The PDK used here is ASAP7 with modified .lib files: the timing, capacitance and power values were changed, while the .lef, .gds and wire RC files are unchanged. All results below are for the modified .lib, and differ from what the original PDK gives.

### src/rtl/crc_pkg.sv
// Shared definitions for the CRC engine: FSM encoding, CRC-32 default constants
// and a bit-reversal helper used on the output path.
package crc_pkg;

    typedef enum logic [1:0] {
        ST_IDLE  = 2'd0,
        ST_WAIT  = 2'd1,
        ST_SHIFT = 2'd2,
        ST_DONE  = 2'd3
    } crc_state_t;

    localparam logic [31:0] CRC32_POLY   = 32'h04C11DB7;
    localparam logic [31:0] CRC32_INIT   = 32'hFFFFFFFF;
    localparam logic [31:0] CRC32_XOROUT = 32'hFFFFFFFF;

    // Reverses the low 'width' bits of value; bits above 'width' come back as 0.
    function automatic logic [31:0] bit_reverse(input logic [31:0] value, input int width);
        logic [31:0] r;
        r = {<<{value}};
        return r >> (32 - width);
    endfunction

endpackage

### src/rtl/crc_step.sv
// One slice of the CRC: BITS_PER_CYCLE serial MSB-first LFSR steps unrolled into
// combinational logic. slice[BITS_PER_CYCLE-1] is the first bit consumed.
module crc_step
    import crc_pkg::*;
#(
    parameter int          CRC_W          = 32,
    parameter int          BITS_PER_CYCLE = 8,
    parameter logic [31:0] POLY           = CRC32_POLY
) (
    input  logic [CRC_W-1:0]          crc_cur,
    input  logic [BITS_PER_CYCLE-1:0] slice,
    output logic [CRC_W-1:0]          crc_nxt
);

    localparam logic [CRC_W-1:0] POLY_W = POLY[CRC_W-1:0];

    logic [CRC_W-1:0]          c;
    logic [BITS_PER_CYCLE-1:0] s;
    logic                      fb;

    always_comb begin
        c  = crc_cur;
        s  = slice;
        fb = 1'b0;
        for (int i = 0; i < BITS_PER_CYCLE; i++) begin
            fb = c[CRC_W-1] ^ s[BITS_PER_CYCLE-1];
            c  = {c[CRC_W-2:0], 1'b0} ^ ({CRC_W{fb}} & POLY_W);
            s  = s << 1;
        end
        crc_nxt = c;
    end

endmodule

### src/rtl/crc_engine.sv
// Streaming CRC engine: accepts message words over a valid/ready port, folds
// BITS_PER_CYCLE bits per clock and publishes the finished CRC with a done pulse.
module crc_engine
    import crc_pkg::*;
#(
    parameter int          CRC_W          = 32,
    parameter int          DATA_W         = 32,
    parameter int          BITS_PER_CYCLE = 8,
    parameter logic [31:0] POLY           = CRC32_POLY,
    parameter logic [31:0] INIT           = CRC32_INIT,
    parameter bit          REFIN          = 1'b1,
    parameter bit          REFOUT         = 1'b1,
    parameter logic [31:0] XOROUT         = CRC32_XOROUT
) (
    input  logic              clk,
    input  logic              rst_n,
    input  logic              start,
    input  logic [DATA_W-1:0] in_data,
    input  logic              in_valid,
    input  logic              in_last,
    output logic              in_ready,
    output logic              busy,
    output logic [CRC_W-1:0]  crc_out,
    output logic              done
);

    localparam int NSLICE = DATA_W / BITS_PER_CYCLE;
    localparam int CNT_W  = (NSLICE > 1) ? $clog2(NSLICE) : 1;
    localparam logic [CNT_W-1:0] LAST_SLICE = CNT_W'(NSLICE - 1);
    localparam logic [CRC_W-1:0] INIT_W     = INIT[CRC_W-1:0];
    localparam logic [CRC_W-1:0] XOROUT_W   = XOROUT[CRC_W-1:0];

    crc_state_t        state;
    logic [CRC_W-1:0]  crc_q;
    logic [CRC_W-1:0]  crc_nxt;
    logic [DATA_W-1:0] word_q;
    logic [DATA_W-1:0] in_ordered;
    logic              last_q;
    logic [CNT_W-1:0]  slice_cnt;
    logic [31:0]       rev_full;
    logic [CRC_W-1:0]  fin_val;

    // Bytes stay in MSB-first order; with REFIN each byte is mirrored so the
    // MSB-first shifter consumes its bits LSB first.
    for (genvar g = 0; g < DATA_W / 8; g++) begin : g_order
        assign in_ordered[g*8 +: 8] = REFIN ? {<<{in_data[g*8 +: 8]}} : in_data[g*8 +: 8];
    end

    crc_step #(
        .CRC_W          (CRC_W),
        .BITS_PER_CYCLE (BITS_PER_CYCLE),
        .POLY           (POLY)
    ) u_step (
        .crc_cur (crc_q),
        .slice   (word_q[DATA_W-1 -: BITS_PER_CYCLE]),
        .crc_nxt (crc_nxt)
    );

    // Output value is formed from crc_nxt because crc_q updates on the same edge.
    always_comb begin
        rev_full = bit_reverse(32'(crc_nxt), CRC_W);
        fin_val  = (REFOUT ? rev_full[CRC_W-1:0] : crc_nxt) ^ XOROUT_W;
    end

    // Handshake: a word transfers on a rising edge where in_valid and in_ready are
    // both high. in_ready is high only in WAIT, in_valid elsewhere is ignored, and
    // in_data/in_last are sampled only on that transfer edge.
    assign in_ready = (state == ST_WAIT);
    assign busy     = (state != ST_IDLE);
    assign done     = (state == ST_DONE);

    always_ff @(posedge clk or negedge rst_n) begin
        if (!rst_n) begin
            state     <= ST_IDLE;
            crc_q     <= '0;
            word_q    <= '0;
            last_q    <= 1'b0;
            slice_cnt <= '0;
            crc_out   <= '0;
        end else if (start) begin
            // Opens a message from any state; an open message is dropped silently.
            state     <= ST_WAIT;
            crc_q     <= INIT_W;
            slice_cnt <= '0;
        end else begin
            case (state)
                ST_WAIT: begin
                    if (in_valid) begin
                        word_q    <= in_ordered;
                        last_q    <= in_last;
                        slice_cnt <= '0;
                        state     <= ST_SHIFT;
                    end
                end
                ST_SHIFT: begin
                    crc_q  <= crc_nxt;
                    word_q <= word_q << BITS_PER_CYCLE;
                    if (slice_cnt == LAST_SLICE) begin
                        slice_cnt <= '0;
                        if (last_q) begin
                            crc_out <= fin_val;
                            state   <= ST_DONE;
                        end else begin
                            state   <= ST_WAIT;
                        end
                    end else begin
                        slice_cnt <= slice_cnt + 1'b1;
                    end
                end
                ST_DONE: state <= ST_IDLE;
                default: state <= ST_IDLE;
            endcase
        end
    end

endmodule

### config.mk
export PLATFORM = asap7
export DESIGN_NAME = crc_engine
export DESIGN_NICKNAME = d
export VERILOG_FILES = /design/src/rtl/crc_pkg.sv /design/src/rtl/crc_step.sv /design/src/rtl/crc_engine.sv
export SDC_FILE = /design/constraint.sdc
export NUM_CORES = 1
export LEC_CHECK = 0
export ABC_AREA = 1
export BUFFER_PORTS_ARGS = -buffer_cell BUFx2_ASAP7_75t_R
export CAP_MARGIN = 10
export CORE_MARGIN = 2
export CORE_UTILIZATION = 38
export CORNER = WC
export CTS_CLUSTER_DIAMETER = 25
export DETAILED_ROUTE_END_ITERATION = 16
export GPL_ROUTABILITY_DRIVEN = 0
export PLACE_DENSITY = 0.63
export SYNTH_ARGS = -nofsm -noshare
export SYNTH_HDL_FRONTEND = slang
export SYNTH_SLANG_ARGS = --single-unit
export WC_NLDM_LIB_FILES = /design/modified/asap7sc7p5t_AO_RVT_SS_nldm_211120.lib /design/modified/asap7sc7p5t_INVBUF_RVT_SS_nldm_220122.lib /design/modified/asap7sc7p5t_OA_RVT_SS_nldm_211120.lib /design/modified/asap7sc7p5t_SIMPLE_RVT_SS_nldm_211120.lib /design/modified/asap7sc7p5t_SEQ_RVT_SS_nldm_220123.lib
### constraint.sdc
# times in ps, capacitances in fF
create_clock -name clk -period 540 [get_ports clk]
set_input_delay 135 -clock clk [delete_from_list [all_inputs] [get_ports clk]]
set_output_delay 135 -clock clk [all_outputs]
set_load 0.5 [all_outputs]
### asap7_excerpts/config.mk
# From asap7/config.mk (excerpt)
# The design's config.mk overrides what is set with ?=.
export DONT_USE_CELLS          = *x1p*_ASAP7* *xp*_ASAP7*
export DONT_USE_CELLS          += SDF* ICG*
export PLACE_DENSITY ?= 0.60
export MIN_ROUTING_LAYER       ?= M2
export MIN_CLK_ROUTING_LAYER   ?= M4
export MAX_ROUTING_LAYER       ?= M7
### asap7_excerpts/tech.lef
# From asap7/lef/asap7_tech_1x_201209.lef (excerpt)
LAYER M1
  TYPE ROUTING ;
  DIRECTION VERTICAL ;
  PITCH 0.036 ;
  WIDTH 0.018 ;
END M1
LAYER M2
  TYPE ROUTING ;
  DIRECTION HORIZONTAL ;
  WIDTH 0.018 ;
  PITCH 0.045 0.036 ;
END M2
LAYER M3
  TYPE ROUTING ;
  DIRECTION VERTICAL ;
  PITCH 0.036 ;
  WIDTH 0.018 ;
END M3
LAYER M4
  TYPE ROUTING ;
  DIRECTION HORIZONTAL ;
  PITCH 0.048 ;
  WIDTH 0.024 ;
END M4
LAYER M5
  TYPE ROUTING ;
  DIRECTION VERTICAL ;
  PITCH 0.048 ;
  WIDTH 0.024 ;
END M5
LAYER M6
  TYPE ROUTING ;
  DIRECTION HORIZONTAL ;
  PITCH 0.064 ;
  WIDTH 0.032 ;
END M6
LAYER M7
  TYPE ROUTING ;
  DIRECTION VERTICAL ;
  PITCH 0.064 ;
  WIDTH 0.032 ;
  TYPE ROUTING ;
  DIRECTION VERTICAL ;
END M7
# From asap7/lef/asap7sc7p5t_28_R_1x_220121a.lef (excerpt)
SITE asap7sc7p5t
  CLASS CORE ;
  SIZE 0.054 BY 0.270 ;
END asap7sc7p5t
### asap7_excerpts/setRC.tcl
# From asap7/setRC.tcl (excerpt)
# Resistance in kohm and capacitance in fF, per um of wire. Final timing uses extracted values instead.
set_layer_rc -layer M2 -resistance 4.62311E-02 -capacitance 1.84542E-01
set_layer_rc -layer M3 -resistance 3.63251E-02 -capacitance 1.53955E-01
set_layer_rc -layer M4 -resistance 2.03083E-02 -capacitance 1.89434E-01
set_layer_rc -layer M5 -resistance 1.93005E-02 -capacitance 1.71593E-01
set_layer_rc -layer M6 -resistance 1.18619E-02 -capacitance 1.76146E-01
set_layer_rc -layer M7 -resistance 1.25311E-02 -capacitance 1.47030E-01
set_wire_rc -signal -resistance 3.23151E-02 -capacitance 1.73323E-01
set_wire_rc -clock -resistance 5.13971E-02 -capacitance 1.44549E-01
### asap7_excerpts/modified/cells.lib
/* modified .lib: these are not the original PDK's values */
/* An excerpt, not the whole library; the values are the modified ones that the flow read. It holds,
   for a selection of cell families, the type with the most total area after synthesis of the first
   run. Some cells of the worst setup path after synthesis of the first run are included. Delay
   tables are given for some arcs of that path, cut to the rows and columns near its slews and
   loads. Where several tables fit an arc's edges, the slowest sets its delay; tables that set no
   delay on this path are left out. The other tables are samples, cut to their first index points.
   All files have the units and conditions of the first. Other cells, attributes and tables are
   omitted. */
/* /design/modified/asap7sc7p5t_AO_RVT_SS_nldm_211120.lib (modified) */
library (asap7sc7p5t_AO_RVT_SS_nldm_211120) {
  delay_model : table_lookup;
  capacitive_load_unit (1,ff);
  leakage_power_unit : "1pW";
  time_unit : "1ps";
  voltage_unit : "1V";
  input_threshold_pct_fall : 50;
  input_threshold_pct_rise : 50;
  nom_voltage : 0.63;
  output_threshold_pct_fall : 50;
  output_threshold_pct_rise : 50;
  slew_lower_threshold_pct_fall : 10;
  slew_lower_threshold_pct_rise : 10;
  slew_upper_threshold_pct_fall : 90;
  slew_upper_threshold_pct_rise : 90;
  lu_table_template (delay_template_7x7_x1) {
    variable_1 : input_net_transition;
    variable_2 : total_output_net_capacitance;
  }
  cell (AO21x1_ASAP7_75t_R) {
    area : 0.08748;
    leakage_power () {
      value : 3063.49;
    }
    pin (Y) {
      direction : output;
      function : "(A1 * A2) + (B)";
      timing () {
        related_pin : "A1";
        timing_sense : positive_unate;
        timing_type : combinational;
        cell_rise (delay_template_7x7_x1) {
          index_1 ("5, 10, 20");
          index_2 ("0.72, 1.44");
          values ( \
            "30.9083, 37.4854", \
            "32.49, 39.071", \
            "35.5491, 42.0872" \
          );
        }
      }
    }
    pin (A1) {
      direction : input;
      capacitance : 0.499071;
      rise_capacitance : 0.499071;
      fall_capacitance : 0.491848;
    }
    pin (A2) {
      direction : input;
      capacitance : 0.512404;
      rise_capacitance : 0.512174;
      fall_capacitance : 0.512404;
    }
    pin (B) {
      direction : input;
      capacitance : 0.513267;
      rise_capacitance : 0.509581;
      fall_capacitance : 0.513267;
    }
  }
}
/* /design/modified/asap7sc7p5t_INVBUF_RVT_SS_nldm_220122.lib (modified) */
library (asap7sc7p5t_INVBUF_RVT_SS_nldm_211120) {
  lu_table_template (delay_template_7x7_x1) {
    variable_1 : input_net_transition;
    variable_2 : total_output_net_capacitance;
  }
  cell (BUFx2_ASAP7_75t_R) {
    area : 0.0729;
    leakage_power () {
      value : 3300.33;
    }
    pin (Y) {
      direction : output;
      function : "A";
      timing () {
        related_pin : "A";
        timing_sense : positive_unate;
        timing_type : combinational;
        cell_rise (delay_template_7x7_x1) {
          index_1 ("5, 10, 20");
          index_2 ("1.44, 2.88, 5.76");
          values ( \
            "27.0919, 32.9723, 43.6956", \
            "29.1977, 35.1044, 45.7173", \
            "33.1857, 39.0391, 49.7723" \
          );
        }
      }
    }
    pin (A) {
      direction : input;
      capacitance : 0.481175;
      rise_capacitance : 0.481175;
      fall_capacitance : 0.481056;
    }
  }
  cell (INVx1_ASAP7_75t_R) {
    area : 0.04374;
    leakage_power () {
      value : 1371.89;
    }
    pin (Y) {
      direction : output;
      function : "!A";
      timing () {
        related_pin : "A";
        timing_sense : negative_unate;
        timing_type : combinational;
        cell_rise (delay_template_7x7_x1) {
          index_1 ("5, 10");
          index_2 ("0.72, 1.44, 2.88");
          values ( \
            "10.6316, 15.6469, 25.5502", \
            "12.5249, 17.5749, 27.4895" \
          );
        }
      }
    }
    pin (A) {
      direction : input;
      capacitance : 0.515102;
      rise_capacitance : 0.515102;
      fall_capacitance : 0.51452;
    }
  }
}
/* /design/modified/asap7sc7p5t_OA_RVT_SS_nldm_211120.lib (modified) */
library (asap7sc7p5t_OA_RVT_SS_nldm_211120) {
  lu_table_template (delay_template_7x7_x1) {
    variable_1 : input_net_transition;
    variable_2 : total_output_net_capacitance;
  }
  cell (OA21x2_ASAP7_75t_R) {
    area : 0.10206;
    leakage_power () {
      value : 2695.33;
    }
    pin (Y) {
      direction : output;
      function : "(A1 * B) + (A2 * B)";
      timing () {
        related_pin : "A1";
        timing_sense : positive_unate;
        timing_type : combinational;
        cell_rise (delay_template_7x7_x1) {
          index_1 ("5, 10, 20");
          index_2 ("1.44, 2.88, 5.76");
          values ( \
            "53.7512, 64.0791, 82.1053", \
            "56.4766, 66.8187, 84.8508", \
            "62.6216, 72.9145, 90.9603" \
          );
        }
      }
    }
    pin (A1) {
      direction : input;
      capacitance : 0.471965;
      rise_capacitance : 0.467665;
      fall_capacitance : 0.471965;
    }
    pin (A2) {
      direction : input;
      capacitance : 0.49949;
      rise_capacitance : 0.49949;
      fall_capacitance : 0.498773;
    }
    pin (B) {
      direction : input;
      capacitance : 0.489079;
      rise_capacitance : 0.489079;
      fall_capacitance : 0.483503;
    }
  }
}
/* /design/modified/asap7sc7p5t_SIMPLE_RVT_SS_nldm_211120.lib (modified) */
library (asap7sc7p5t_SIMPLE_RVT_SS_nldm_211120) {
  lu_table_template (delay_template_7x7_x1) {
    variable_1 : input_net_transition;
    variable_2 : total_output_net_capacitance;
  }
  power_lut_template (power_template_7x7_x1) {
    variable_1 : input_transition_time;
    variable_2 : total_output_net_capacitance;
  }
  cell (AND2x2_ASAP7_75t_R) {
    area : 0.08748;
    leakage_power () {
      value : 3071.51;
    }
    pin (Y) {
      direction : output;
      function : "(A * B)";
      timing () {
        related_pin : "A";
        timing_sense : positive_unate;
        timing_type : combinational;
        cell_rise (delay_template_7x7_x1) {
          index_1 ("5, 10");
          index_2 ("1.44, 2.88, 5.76");
          values ( \
            "43.3473, 52.039, 67.3475", \
            "45.5317, 54.2191, 69.5383" \
          );
        }
      }
    }
    pin (A) {
      direction : input;
      capacitance : 0.429596;
      rise_capacitance : 0.429596;
      fall_capacitance : 0.419668;
    }
    pin (B) {
      direction : input;
      capacitance : 0.470772;
      rise_capacitance : 0.470292;
      fall_capacitance : 0.470772;
    }
  }
  cell (NAND2x1_ASAP7_75t_R) {
    area : 0.08748;
    leakage_power () {
      value : 1397.26;
    }
    pin (Y) {
      direction : output;
      function : "(!A) + (!B)";
      timing () {
        related_pin : "A";
        timing_sense : negative_unate;
        timing_type : combinational;
        cell_rise (delay_template_7x7_x1) {
          index_1 ("5, 10, 20");
          index_2 ("0.72, 1.44, 2.88");
          values ( \
            "17.0587, 22.4678, 33.058", \
            "18.9325, 24.388, 35.0222", \
            "22.9641, 28.3865, 39.021" \
          );
        }
      }
    }
    pin (A) {
      direction : input;
      capacitance : 0.897152;
      rise_capacitance : 0.897152;
      fall_capacitance : 0.865647;
    }
    pin (B) {
      direction : input;
      capacitance : 0.896711;
      rise_capacitance : 0.896621;
      fall_capacitance : 0.896711;
    }
  }
  cell (NOR2x1_ASAP7_75t_R) {
    area : 0.08748;
    leakage_power () {
      value : 2826.79;
    }
    pin (Y) {
      direction : output;
      function : "(!A * !B)";
      timing () {
        related_pin : "A";
        timing_sense : negative_unate;
        timing_type : combinational;
        cell_rise (delay_template_7x7_x1) {
          index_1 ("10, 20, 40, 80");
          index_2 ("2.88, 5.76");
          values ( \
            "31.2678, 50.7039", \
            "34.3594, 53.8032", \
            "39.932, 59.431", \
            "48.3997, 69.981" \
          );
        }
      }
      internal_power () {
        related_pin : "B";
        rise_power (power_template_7x7_x1) {
          index_1 ("5, 10, 20");
          index_2 ("0.72, 1.44");
          values ( \
            "0.250688, 0.254337", \
            "0.243967, 0.248343", \
            "0.238545, 0.242105" \
          );
        }
      }
    }
    pin (A) {
      direction : input;
      capacitance : 0.78037;
      rise_capacitance : 0.757866;
      fall_capacitance : 0.78037;
    }
    pin (B) {
      direction : input;
      capacitance : 0.793193;
      rise_capacitance : 0.793193;
      fall_capacitance : 0.791763;
    }
  }
  cell (NOR2x2_ASAP7_75t_R) {
    area : 0.1458;
    pin (Y) {
      direction : output;
      function : "(!A * !B)";
      timing () {
        related_pin : "B";
        timing_sense : negative_unate;
        timing_type : combinational;
        cell_rise (delay_template_7x7_x1) {
          index_1 ("20, 40, 80, 160");
          index_2 ("1.44, 2.88");
          values ( \
            "17.6788, 22.7691", \
            "21.9873, 28.7014", \
            "27.2011, 36.2339", \
            "32.9278, 45.2216" \
          );
        }
      }
    }
    pin (A) {
      direction : input;
      capacitance : 1.50241;
      rise_capacitance : 1.45959;
      fall_capacitance : 1.50241;
    }
    pin (B) {
      direction : input;
      capacitance : 1.59959;
      rise_capacitance : 1.59959;
      fall_capacitance : 1.5975;
    }
  }
  cell (TIEHIx1_ASAP7_75t_R) {
    area : 0.04374;
    leakage_power () {
      value : 1.38808;
    }
    pin (H) {
      direction : output;
      function : "1";
    }
  }
  cell (XNOR2x2_ASAP7_75t_R) {
    area : 0.16038;
    pin (Y) {
      direction : output;
      function : "(A * B) + (!A * !B)";
      timing () {
        related_pin : "B";
        timing_sense : negative_unate;
        timing_type : combinational;
        when : "!A";
        cell_fall (delay_template_7x7_x1) {
          index_1 ("80, 160");
          index_2 ("2.88, 5.76, 11.52");
          values ( \
            "85.868, 96.2567, 114.083", \
            "99.3147, 109.665, 127.385" \
          );
        }
      }
    }
    pin (A) {
      direction : input;
      capacitance : 0.965344;
      rise_capacitance : 0.964473;
      fall_capacitance : 0.965344;
    }
    pin (B) {
      direction : input;
      capacitance : 0.918906;
      rise_capacitance : 0.918906;
      fall_capacitance : 0.827803;
    }
  }
  cell (XOR2x1_ASAP7_75t_R) {
    area : 0.17496;
    pin (Y) {
      direction : output;
      function : "(A * !B) + (!A * B)";
      timing () {
        related_pin : "A";
        timing_sense : positive_unate;
        timing_type : combinational;
        when : "!B";
        cell_rise (delay_template_7x7_x1) {
          index_1 ("40, 80");
          index_2 ("1.44, 2.88, 5.76");
          values ( \
            "47.4321, 58.3542, 79.753", \
            "57.5452, 68.4171, 89.7963" \
          );
        }
      }
    }
    pin (A) {
      direction : input;
      capacitance : 1.50611;
      rise_capacitance : 1.50611;
      fall_capacitance : 1.48866;
    }
    pin (B) {
      direction : input;
      capacitance : 1.51434;
      rise_capacitance : 1.51434;
      fall_capacitance : 1.46469;
    }
  }
  cell (XOR2x2_ASAP7_75t_R) {
    area : 0.16038;
    leakage_power () {
      value : 3291.53;
    }
    pin (Y) {
      direction : output;
      function : "(A * !B) + (!A * B)";
      internal_power () {
        related_pin : "B";
        when : "!A";
        rise_power (power_template_7x7_x1) {
          index_1 ("5, 10");
          index_2 ("1.44, 2.88");
          values ( \
            "0.161233, 0.166165", \
            "0.160243, 0.164976" \
          );
        }
      }
    }
    pin (A) {
      direction : input;
      capacitance : 0.906563;
      rise_capacitance : 0.838352;
      fall_capacitance : 0.906563;
    }
    pin (B) {
      direction : input;
      capacitance : 0.964237;
      rise_capacitance : 0.964237;
      fall_capacitance : 0.955673;
    }
  }
}
/* /design/modified/asap7sc7p5t_SEQ_RVT_SS_nldm_220123.lib (modified) */
library (asap7sc7p5t_SEQ_RVT_SS_nldm_220123) {
  lu_table_template (delay_template_7x7) {
    variable_1 : input_net_transition;
    variable_2 : total_output_net_capacitance;
  }
  power_lut_template (passive_power_template_7x1) {
    variable_1 : input_transition_time;
  }
  cell (DFFASRHQNx1_ASAP7_75t_R) {
    area : 0.37908;
    leakage_power () {
      value : 5766.32;
    }
    pin (QN) {
      direction : output;
      function : "IQN";
      timing () {
        related_pin : "CLK";
        timing_sense : non_unate;
        timing_type : rising_edge;
        cell_rise (delay_template_7x7) {
          index_1 ("5, 10");
          index_2 ("0.72, 1.44, 2.88");
          values ( \
            "108.592, 120.3, 139.715", \
            "111.244, 122.974, 142.383" \
          );
        }
      }
    }
    pin (CLK) {
      direction : input;
      capacitance : 0.342846;
      rise_capacitance : 0.342846;
      fall_capacitance : 0.342383;
      internal_power () {
        when : "(!D * !RESETN * !SETN * !QN)";
        rise_power (passive_power_template_7x1) {
          index_1 ("5, 10, 20");
          values ( \
            "0.329015, 0.326579, 0.322719" \
          );
        }
      }
    }
    pin (D) {
      direction : input;
      capacitance : 0.416971;
      rise_capacitance : 0.416971;
      fall_capacitance : 0.412137;
    }
    pin (RESETN) {
      direction : input;
      capacitance : 0.55618;
      rise_capacitance : 0.55618;
      fall_capacitance : 0.553842;
    }
    pin (SETN) {
      direction : input;
      capacitance : 0.810864;
      rise_capacitance : 0.810864;
      fall_capacitance : 0.810461;
    }
    ff (IQN,IQNN) {
      clear : "!SETN";
      clocked_on : "CLK";
      next_state : "!D";
      preset : "!RESETN";
    }
  }
}
# results with the modified .lib
# == The excerpt's cells in the synthesized netlist of the first run ==
# synth_cells_by_type
lib_cell,n,area_um2
DFFASRHQNx1,101,38.287
XOR2x2,57,9.142
NOR2x1,102,8.923
AO21x1,53,4.636
OA21x2,27,2.756
INVx1,58,2.537
NAND2x1,29,2.537
BUFx2,28,2.041
XNOR2x2,10,1.604
NOR2x2,3,0.437
AND2x2,4,0.350
XOR2x1,1,0.175
TIEHIx1,1,0.044
types not in the excerpt (9),74,10.162
total,548,83.631

# == Cell delays on the worst setup path before layout of the first run ==
# OpenSTA, ideal clock, no wires.
# synth_launch
kind,register to register
launch_clk_at_ps,0.0
# synth_arcs
lib_cell,arc,edge_in_out,input_slew_ps,load_fF,cell_delay_ps,t_out_ps
DFFASRHQNx1,CLK -> QN,rise -> rise,0.0,2.84,136.5,136.5
XNOR2x2,B -> Y,rise -> fall,88.8,3.31,88.9,225.4
NOR2x1,A -> Y,fall -> rise,33.9,3.65,43.5,268.9
NOR2x2,B -> Y,rise -> fall,62.9,5.32,42.1,311.0
XOR2x2,B -> Y,fall -> rise,44.0,7.59,95.8,406.7
XOR2x1,A -> Y,rise -> rise,71.4,1.65,57.0,463.7
NOR2x1,B -> Y,rise -> fall,48.9,1.60,30.6,494.3
NOR2x2,B -> Y,fall -> rise,40.8,0.42,17.3,511.6
# synth_capture
arrival_ps,511.6
required_time_ps,487.4
path_slack_ps,-24.2

# results with the modified .lib
==> summary.txt, run 1 <==
Run status
  • Status: finished with violations
  • Failing checks: setup timing

Die
  • Die footprint: 355 sq um
  • Core Box Area: 215 sq um
  • Initial cell density of the core: 0.389
  • Rows: 54
  • Die height: roughly 19 um
  • I/O pin cnt: 72
  • Die W: 18.8 um

Worst setup path
  • Cell family with most CP delay: XOR/XNOR gates
  • Slowest stage delay, CP: 166 ps
  • Max FO, Critical Path: 6
  • Worst EP arrival: 630 ps
  • Crit-path slowest cell: DFFASRHQNx1
  • Crit path required time: 612 ps
  • Critical path cell sequence: XOR2x2 -> NOR2x2 -> NOR2x2 -> XOR2x2 -> XOR2x1 -> NOR2x1 -> NOR2x2
  • Most used cell along the critical path: NOR2x2
  • Critical path type: register to register
  • WP buf/inv: 0
  • Reg-to-reg slack, setup: -18 ps
  • Startpoint Class: register
  • Critical Path Sink Type: register

Route
  • Vias per cell: 6.10
  • Final ANT Viol Nets: 0
  • Wire length per cell: 1.86 um
  • DRT Wirelength: 1.63 mm
  • Vias: between 5k and 6k
  • Number of remaining DRC errors: 0
  • First drt pass iteration count: 3
  • Iter 0 DRT Violations: 109

Synth
  • Yosys cell types: 22
  • Top cells by instance count after synthesis: NOR2x1, DFFASRHQNx1, INVx1
  • Syn. warnings: 1
  • Count leader, synth: NOR2x1
  • Async SR Flop Fraction: 1.00
  • Largest cells by area after synthesis: DFFASRHQNx1, XOR2x2, NOR2x1
  • Cell taking the most area after synthesis: DFFASRHQNx1
  • Synth Flop Type: DFFASRHQNx1
  • Cells after Synth: 548
  • Post-synthesis sequential element count: 101
  • Seq/Total Area, Yosys: 0.458
  • Mapped cell area: 83.6 sq um
  • Synth top area share: 0.458
  • Post-Syn Area per Cell: between 0.15 and 0.2 sq um

Global route
  • First-pass GRT wire length: around 2.6 mm
  • Number of global-route vias before repair: 4,914
  • GRT Overall Usage: 0.0558
  • Total grt overflow: 0
  • Largest net degree at the start of global routing: 52

Clock network
  • Clk slew on worst S/H paths: between 40 and 50 ps
  • Cts hold-fix bufs: 0
  • CTS buffer count: 9
  • Root buffer cell: BUFx4
  • CTS tree: done
  • Max clock buf depth: 2
  • Sink Count: 101
  • Insertion delay to the later sink of the worst-skew pair: roughly 110 ps
  • H-tree depth: 3

Run
  • Max Cap Viol: 0

Timing
  • Setup TNS Final: -132 ps
  • Final worst setup slack: -17.5 ps
  • Hold slack: approximately 24 ps
  • Relative slew margins: 0.396
  • Tcrit/Tclk final: 1.03
  • RSZ-0062 raised after global routing: yes
  • Slew Viols, Final: 0
  • Clock Skews: 9.05 ps
  • Final hold viol count: 0
  • F_max: 1790 MHz
  • Final Setup Violations: 16
  • Minimum clock period: approximately 560 ps
  • Tightest Pin Transition: 193 ps

Cells and area
  • Nets: 800
  • Area Overhead vs Synth: 23.5%
  • Diodes inserted: 0
  • Design Area, Final: 103 sq um
  • Share of layout cells above drive strength 1: 0.354

Place
  • Dpl hpwl: 1.24 mm
  • Area after DPL: 98.8 sq um
  • Port buffer count: roughly 70

Min path
  • Hold Crit Class: input port to async pin
==> worst paths after layout <==
| check | start | end | cells past startpoint |
|---|---|---|---|
| min in group clk | in_data[0] | word_q[7]$_DFFE_PN0P_ | 2 |
| max reg2reg | crc_q[31]$_DFFE_PN0P_ | crc_q[5]$_DFFE_PN0P_ | 7 |
| min | rst_n | crc_out[28]$_DFFE_PN0P_ | 1 |
| min reg2reg | crc_q[29]$_DFFE_PN0P_ | crc_q[29]$_DFFE_PN0P_ | 1 |
| max | crc_q[31]$_DFFE_PN0P_ | crc_q[5]$_DFFE_PN0P_ | 7 |
| max in group asynchronous | rst_n | state[1]$_DFFE_PN0P_ | 2 |
==> routing by layer <==
metal | global-route usage | routed length (um) | vias to the layer above
M7 | 0 | 0 | -
M6 | 0 | 0 | 0
M5 | 0.0149 | 42 | 0
M4 | 0.0284 | 169 | 33
M3 | 0.105 | 782 | 257
M2 | 0.126 | 637 | 2983
M1 | - | - | 2072
==> logic make-up (layout without fill, tap and decap cells) <==
| logic type | count (synthesis) | after routing | synth area share |
|---|---|---|---|
| xor+xnor | 68 | 68 | 0.131 |
| buf+inv | 90 | 210 | 0.0591 |
| simple gates | 163 | 163 | 0.192 |
| other cells | 1 | 101 | 0.000523 |
| compound gates | 125 | 125 | 0.160 |
| flops | 101 | 101 | 0.458 |
==> what timing repair did <==
item | in CTS | in global routing
setup buffers | 6 | 11
pin swaps | 9 | 22
endpoints found under the setup margin | 16 | 68
cloned | 0 | 1
gates resized for setup | 9 | 12
==> area by class of cell <==
| cell class | instances | area (sq um) |
|---|---|---|
| fillers | 1091 | 112 |
| multi-input cells | 356 | 41.5 |
| flip-flops and latches | 101 | 38.3 |
| repair buffers | 135 | 11.6 |
| tie cells | 101 | 4.42 |
| well taps | 108 | 3.15 |
| inverters | 59 | 2.65 |
| clock buffers | 11 | 1.24 |
| clock inverters | 5 | 0.467 |
==> metrics by stage <==
step / instances / worst slack [ps] / util
floorplan: 648 / -15.1 / -
global placement: 842 / -2.81 / 0.460
detailed placement: 842 / -13.2 / 0.460
CTS: 864 / -13.1 / 0.473
global route: 876 / -32.9 / 0.481
finish: 876 / -17.5 / 0.481
==> layout by cell type (no fill, tap or decap) <==
cell	instances
AND3x1	2
BUFx6f	12
DFFASRHQNx1	101
BUFx4	11
AO32x1	8
OA21x2	27
BUFx10	1
INVx4	1
AND2x4	2
AND2x2	3
BUFx2	69
INVx5	4
NOR2x1	87
NAND2x1	28
BUFx8	1
INVx3	1
NOR3x1	21
NOR2x2	18
AOI21x1	12
XOR2x1	1
AOI22x1	24
INVx1	57
BUFx3	52
XNOR2x2	10
NAND2x2	1
XOR2x2	57
INVx2	1
OAI21x1	1
AO21x1	53
NOR3x2	1
TIEHIx1	101
==> registers in the layout, summed over array words and instances, names as in the netlist <==
register / flops
word_q: 32
state: 2
slice_cnt: 2
crc_q: 32
last_q: 1
crc_out: 32
Power of run 1 is not shown: default switching activity piles up to over one toggle a cycle in this logic, so the estimate is an artifact.
==> inputs of run 2 (changes only) <==
- CTS_CLUSTER_DIAMETER: 25 -> not set
- MAX_ROUTING_LAYER: not set -> M5
- REMOVE_ABC_BUFFERS: not set -> 1
# results with the modified .lib
==> summary.txt, run 2 (same netlist as run 1, synthesis figures left out) <==
Run status
  • Status: finished with violations
  • Failing checks: setup timing

Clock network
  • CTS tree: done
  • Max clock buf depth: 2 (unchanged)
  • CTS buffer count: 9 (unchanged)
  • H-tree depth: 3 (unchanged)
  • Clk slew on worst S/H paths: 44 ps (about the same)
  • Sink Count: 101 (unchanged)
  • Insertion delay to the later sink of the worst-skew pair: 107 ps (-3 ps)
  • Root buffer cell: BUFx4

Timing
  • Slew Viols, Final: 0 (unchanged)
  • Minimum clock period: 558 ps (+0.237 ps)
  • Tightest Pin Transition: 215 ps (+21.6 ps)
  • RSZ-0062 raised after global routing: yes
  • F_max: 1790 MHz (about the same)
  • Tcrit/Tclk final: 1.03 (about the same)
  • Hold slack: 25.1 ps (+0.880 ps)
  • Final Setup Violations: 13 (-3)
  • Relative slew margins: 0.328 (-0.0676)
  • Final hold viol count: 0 (unchanged)
  • Final worst setup slack: -17.8 ps (-0.237 ps)
  • Setup TNS Final: -94.8 ps (+37.3 ps)
  • Clock Skews: 8.42 ps (-0.630 ps)

Route
  • DRT Wirelength: 1.61 mm (-1.2%)
  • Wire length per cell: 1.82 um (-2.3%)
  • Vias per cell: 5.98 (-2.0%)
  • Final ANT Viol Nets: 0 (unchanged)
  • Vias: 5,296 (-0.92%)
  • Iter 0 DRT Violations: 133 (+22%)
  • M4 WL: 179 um (+5.9%)
  • Number of remaining DRC errors: 0 (unchanged)
  • Routed wl M3: 760 um (-2.8%)
  • First drt pass iteration count: 4 (+1)
  • DRT M2 WL: 637 um (unchanged)

Run
  • Max Cap Viol: 0 (unchanged)

Place
  • Dpl hpwl: 1.22 mm (-1.6%)
  • Port buffer count: 71 (unchanged)
  • Placed Cells: 854 (+1.4%)

Worst setup path
  • Crit path required time: 595 ps (-17 ps)
  • Worst EP arrival: 613 ps (-17 ps)
  • Max FO, Critical Path: 5 (-1)
  • Startpoint Class: register
  • Critical Path Sink Type: register
  • Critical path type: register to register

Min path
  • Hold Crit Class: input port to async pin

Die
  • Core Box Area: 215 sq um (unchanged)
  • I/O pin cnt: 72 (unchanged)
  • Rows: 54 (unchanged)
  • Die W: 18.8 um (unchanged)
  • Die height: 18.8 um (unchanged)
  • Initial cell density of the core: 0.389 (unchanged)
  • Die footprint: 355 sq um (unchanged)

Cells and area
  • Area Overhead vs Synth: 24.3%
  • Share of layout cells above drive strength 1: 0.355 (+0.000589)
  • Final Non-Filler Cells: 886 (+1.1%)
  • Nets: 810 (+1.3%)
  • Most frequent cells in the layout: DFFASRHQNx1, TIEHIx1, NOR2x1, BUFx2, BUFx3
  • Diodes inserted: 0 (unchanged)
  • Biggest regs: crc_out: 32 flops, crc_q: 32 flops, word_q: 32 flops

Global route
  • Largest net degree at the start of global routing: 54 (+3.8%)
  • Total grt overflow: 0 (unchanged)
  • First-pass GRT wire length: 2.60 mm (+0.27%)
  • GRT Overall Usage: 0.0723 (+0.0165)
  • Number of global-route vias before repair: 5,054 (+2.8%)
==> run 2: area by class of cell <==
type	count	area [sq um]
multi-input combinational	356	41.2
tie	101	4.42
sequential	101	38.3
clock inverter	6	0.539
fill	1074	111
timing repair buffer	145	12.6
clock buffer	10	1.09
inverter	59	2.65
tap	108	3.15
==> run 2: per-stage QoR <==
stage	util	cell area (sq um)	setup slack, ps
global route	0.484	104	-34.7
global placement	0.464	99.7	-3.27
detailed placement	0.464	99.7	-19.0
floorplan	-	85.7	-875
finish	0.484	104	-17.8
CTS	0.478	103	-19.6
==> run 2: path summary, 6_finish.rpt <==
path | end | slack, ps | cells after the start | startpoint
min in group clk | last_q$_DFFE_PN0P_ | 47 | 2 | in_last
hold / removal | crc_out[9]$_DFFE_PN0P_ | 25 | 1 | rst_n
setup / recovery | crc_q[9]$_DFFE_PN0P_ | -18 | 6 | crc_q[31]$_DFFE_PN0P_
setup reg to reg | crc_q[9]$_DFFE_PN0P_ | -18 | 6 | crc_q[31]$_DFFE_PN0P_
hold reg to reg | crc_q[29]$_DFFE_PN0P_ | 125 | 1 | crc_q[29]$_DFFE_PN0P_
max in group asynchronous | crc_q[27]$_DFFE_PN0P_ | 343 | 2 | rst_n
==> run 2: worst max-delay path: stages, from the launching register on <==
cell and delay, ps:
DFFASRHQNx1 165, XOR2x2 95, BUFx3 45, XOR2x2 50
XOR2x2 60, XNOR2x2 65, AOI22x1 28
==> run 2: metal layers <==
| metal | vias to the layer above | GRT usage | share of wire |
|---|---|---|---|
| M4 | 32 | 0.0313 | 0.11 |
| M7 | - | - | 0 |
| M1 | 2090 | - | - |
| M5 | 0 | 0.0122 | 0.021 |
| M3 | 230 | 0.105 | 0.47 |
| M6 | 0 | - | 0 |
| M2 | 2944 | 0.124 | 0.40 |
==> run 2: what timing repair did <==
item	in CTS	in global routing
gates resized for setup	10	9
pin swaps	18	11
setup buffers	9	6
setup endpoints to repair	24	58
endpoints found under the hold margin	0	0
cloned	0	1
hold buffers	0	0
Power of run 2 is left out for the same reason.
==> inputs of run 3 (changes only) <==
- PLACE_DENSITY: 0.63 -> 0.61
# results with the modified .lib
==> summary.txt, run 3 (same netlist as run 1, synthesis figures left out) <==
Run status
  • Status: finished with violations
  • Failing checks: setup timing

Worst setup path
  • Critical path cell sequence: XOR2x2 -> NOR2x1 -> NOR2x1 -> NOR2x1 -> NOR3x1 -> NOR3x1 -> NOR2x1 -> AOI21x1
  • Crit-path slowest cell: DFFASRHQNx1
  • Critical path type: register to register
  • Startpoint Class: register
  • Crit path required time: 600 ps (+5 ps)
  • Worst EP arrival: 619 ps (+6 ps)
  • Critical Path Sink Type: register
  • WP buf/inv: 0 (-1)
  • Slowest stage delay, CP: 165 ps (about the same)
  • Max FO, Critical Path: 5 (unchanged)
  • Cell family with most CP delay: simple AND/OR/NAND/NOR gates
  • Most used cell along the critical path: NOR2x1

Clock network
  • H-tree depth: 3 (unchanged)
  • CTS tree: done
  • Clk slew on worst S/H paths: 44 ps (about the same)
  • Insertion delay to the later sink of the worst-skew pair: 107 ps (about the same)
  • Root buffer cell: BUFx4
  • CTS buffer count: 9 (unchanged)
  • Sink Count: 101 (unchanged)
  • Max clock buf depth: 2 (unchanged)

Timing
  • Clock Skews: 7.61 ps (-0.807 ps)
  • Hold slack: 26.9 ps (+1.82 ps)
  • RSZ-0062 raised after global routing: yes
  • Final hold viol count: 0 (unchanged)
  • Tightest Pin Transition: 202 ps (-13.1 ps)
  • F_max: 1790 MHz (-0.22%)
  • Minimum clock period: 559 ps (+1.25 ps)
  • Final worst setup slack: -19.0 ps (-1.25 ps)
  • Tcrit/Tclk final: 1.04 (+0.00232)
  • Final Setup Violations: 13 (unchanged)
  • Slew Viols, Final: 0 (unchanged)
  • Relative slew margins: 0.369 (+0.0408)

Run
  • Max Cap Viol: 0 (unchanged)

Global route
  • GRT Overall Usage: 0.0746 (+0.00233)
  • Largest net degree at the start of global routing: 49 (-9.3%)
  • Total grt overflow: 0 (unchanged)
  • First-pass GRT wire length: 2.67 mm (+2.6%)
  • Number of global-route vias before repair: 5,142 (+1.7%)

Route
  • Vias per cell: 6.07 (+1.5%)
  • Vias: 5,323 (+0.51%)
  • Wire length per cell: 1.88 um (+3.3%)
  • Iter 0 DRT Violations: 127 (-4.5%)
  • M4 WL: 173 um (-3.4%)
  • Number of remaining DRC errors: 0 (unchanged)
  • First drt pass iteration count: 5 (+1)
  • Final ANT Viol Nets: 0 (unchanged)
  • DRT M2 WL: 654 um (+2.7%)
  • Routed wl M3: 788 um (+3.7%)
  • DRT Wirelength: 1.65 mm (+2.3%)

Die
  • I/O pin cnt: 72 (unchanged)
  • Die W: 18.8 um (unchanged)
  • Rows: 54 (unchanged)
  • Die footprint: 355 sq um (unchanged)
  • Core Box Area: 215 sq um (unchanged)
  • Die height: 18.8 um (unchanged)
  • Initial cell density of the core: 0.389 (unchanged)

Cells and area
  • Biggest regs: crc_out: 32 flops, crc_q: 32 flops, word_q: 32 flops
  • Area Overhead vs Synth: 23.3%
  • Share of layout cells above drive strength 1: 0.345 (-0.0102)
  • Layout fillers: 1,106 (+3.0%)
  • Design Area, Final: 103 sq um (-0.77%)
  • Area occupied by multi-input gates: 41.2 sq um (-0.14%)
  • Most frequent cells in the layout: DFFASRHQNx1, TIEHIx1, NOR2x1, BUFx2
  • Nets: 801 (-1.1%)
  • Register area: 38.3 sq um (unchanged)
  • Diodes inserted: 0 (unchanged)

Place
  • Dpl hpwl: 1.24 mm (+1.6%)
  • Port buffer count: 71 (unchanged)
  • Area after DPL: 99.4 sq um (-0.29%)

Min path
  • Hold Crit Class: input port to async pin
## run 3: cell count changes in the layout (fill, tap and decap cells not counted), sizes merged
cell / delta
BUF: -5
INV: -4
## run 3: per-layer routing
metal / share of wire / track usage / up-vias
M7: 0 / - / -
M6: 0 / - / 0
M5: 0.020 / 0.0125 / 0
M4: 0.10 / 0.0322 / 34
M3: 0.48 / 0.111 / 223
M2: 0.40 / 0.126 / 2995
M1: - / - / 2071
## run 3: area by class of cell
cell class                 instances  share of cell area
sequential                       101               0.371
inverter                          59              0.0257
multi-input combinational        356               0.399
timing repair buffer             136               0.113
tie                              101              0.0428
tap                              108              0.0305
clock inverter                     2             0.00184
clock buffer                      14              0.0161
## run 3: worst paths after layout
kind	startpoint	endpoint	slack (ps)	depth (start not counted)
hold / removal	rst_n	crc_out[17]$_DFFE_PN0P_	27	1
setup reg to reg	crc_q[31]$_DFFE_PN0P_	crc_q[8]$_DFFE_PN0P_	-19	8
hold reg to reg	crc_q[29]$_DFFE_PN0P_	crc_q[29]$_DFFE_PN0P_	126	1
max in group asynchronous	rst_n	word_q[1]$_DFFE_PN0P_	351	2
setup / recovery	crc_q[31]$_DFFE_PN0P_	crc_q[8]$_DFFE_PN0P_	-19	8
min in group clk	in_data[7]	word_q[0]$_DFFE_PN0P_	53	2
## run 3: metrics by stage
stage | instances | worst slack [ps] | setup TNS, ps | util
after CTS | 870 | -16.8 | -106 | 0.475
final | 877 | -19.0 | -129 | 0.480
after floorplan | 617 | -875 | -65897 | -
after global placement | 850 | -3.12 | -3.12 | 0.462
after global routing | 877 | -41.2 | -519 | 0.480
after detailed placement | 850 | -19.6 | -99.7 | 0.462
## run 3: timing repair
action                     in CTS  in global routing
resized for setup               7                  5
pin swaps                      12                 11
hold buffers                    0                  0
setup endpoints to repair      19                 39
setup buffers                   4                  7
## run 3: worst reg2reg max path: cells and delay by family, from the launching register on
family	cells	stage delay [ps]
compound gates	1	23
xor+xnor	1	85
flops	1	165
simple gates	6	239
Power of run 3 is left out for the same reason.
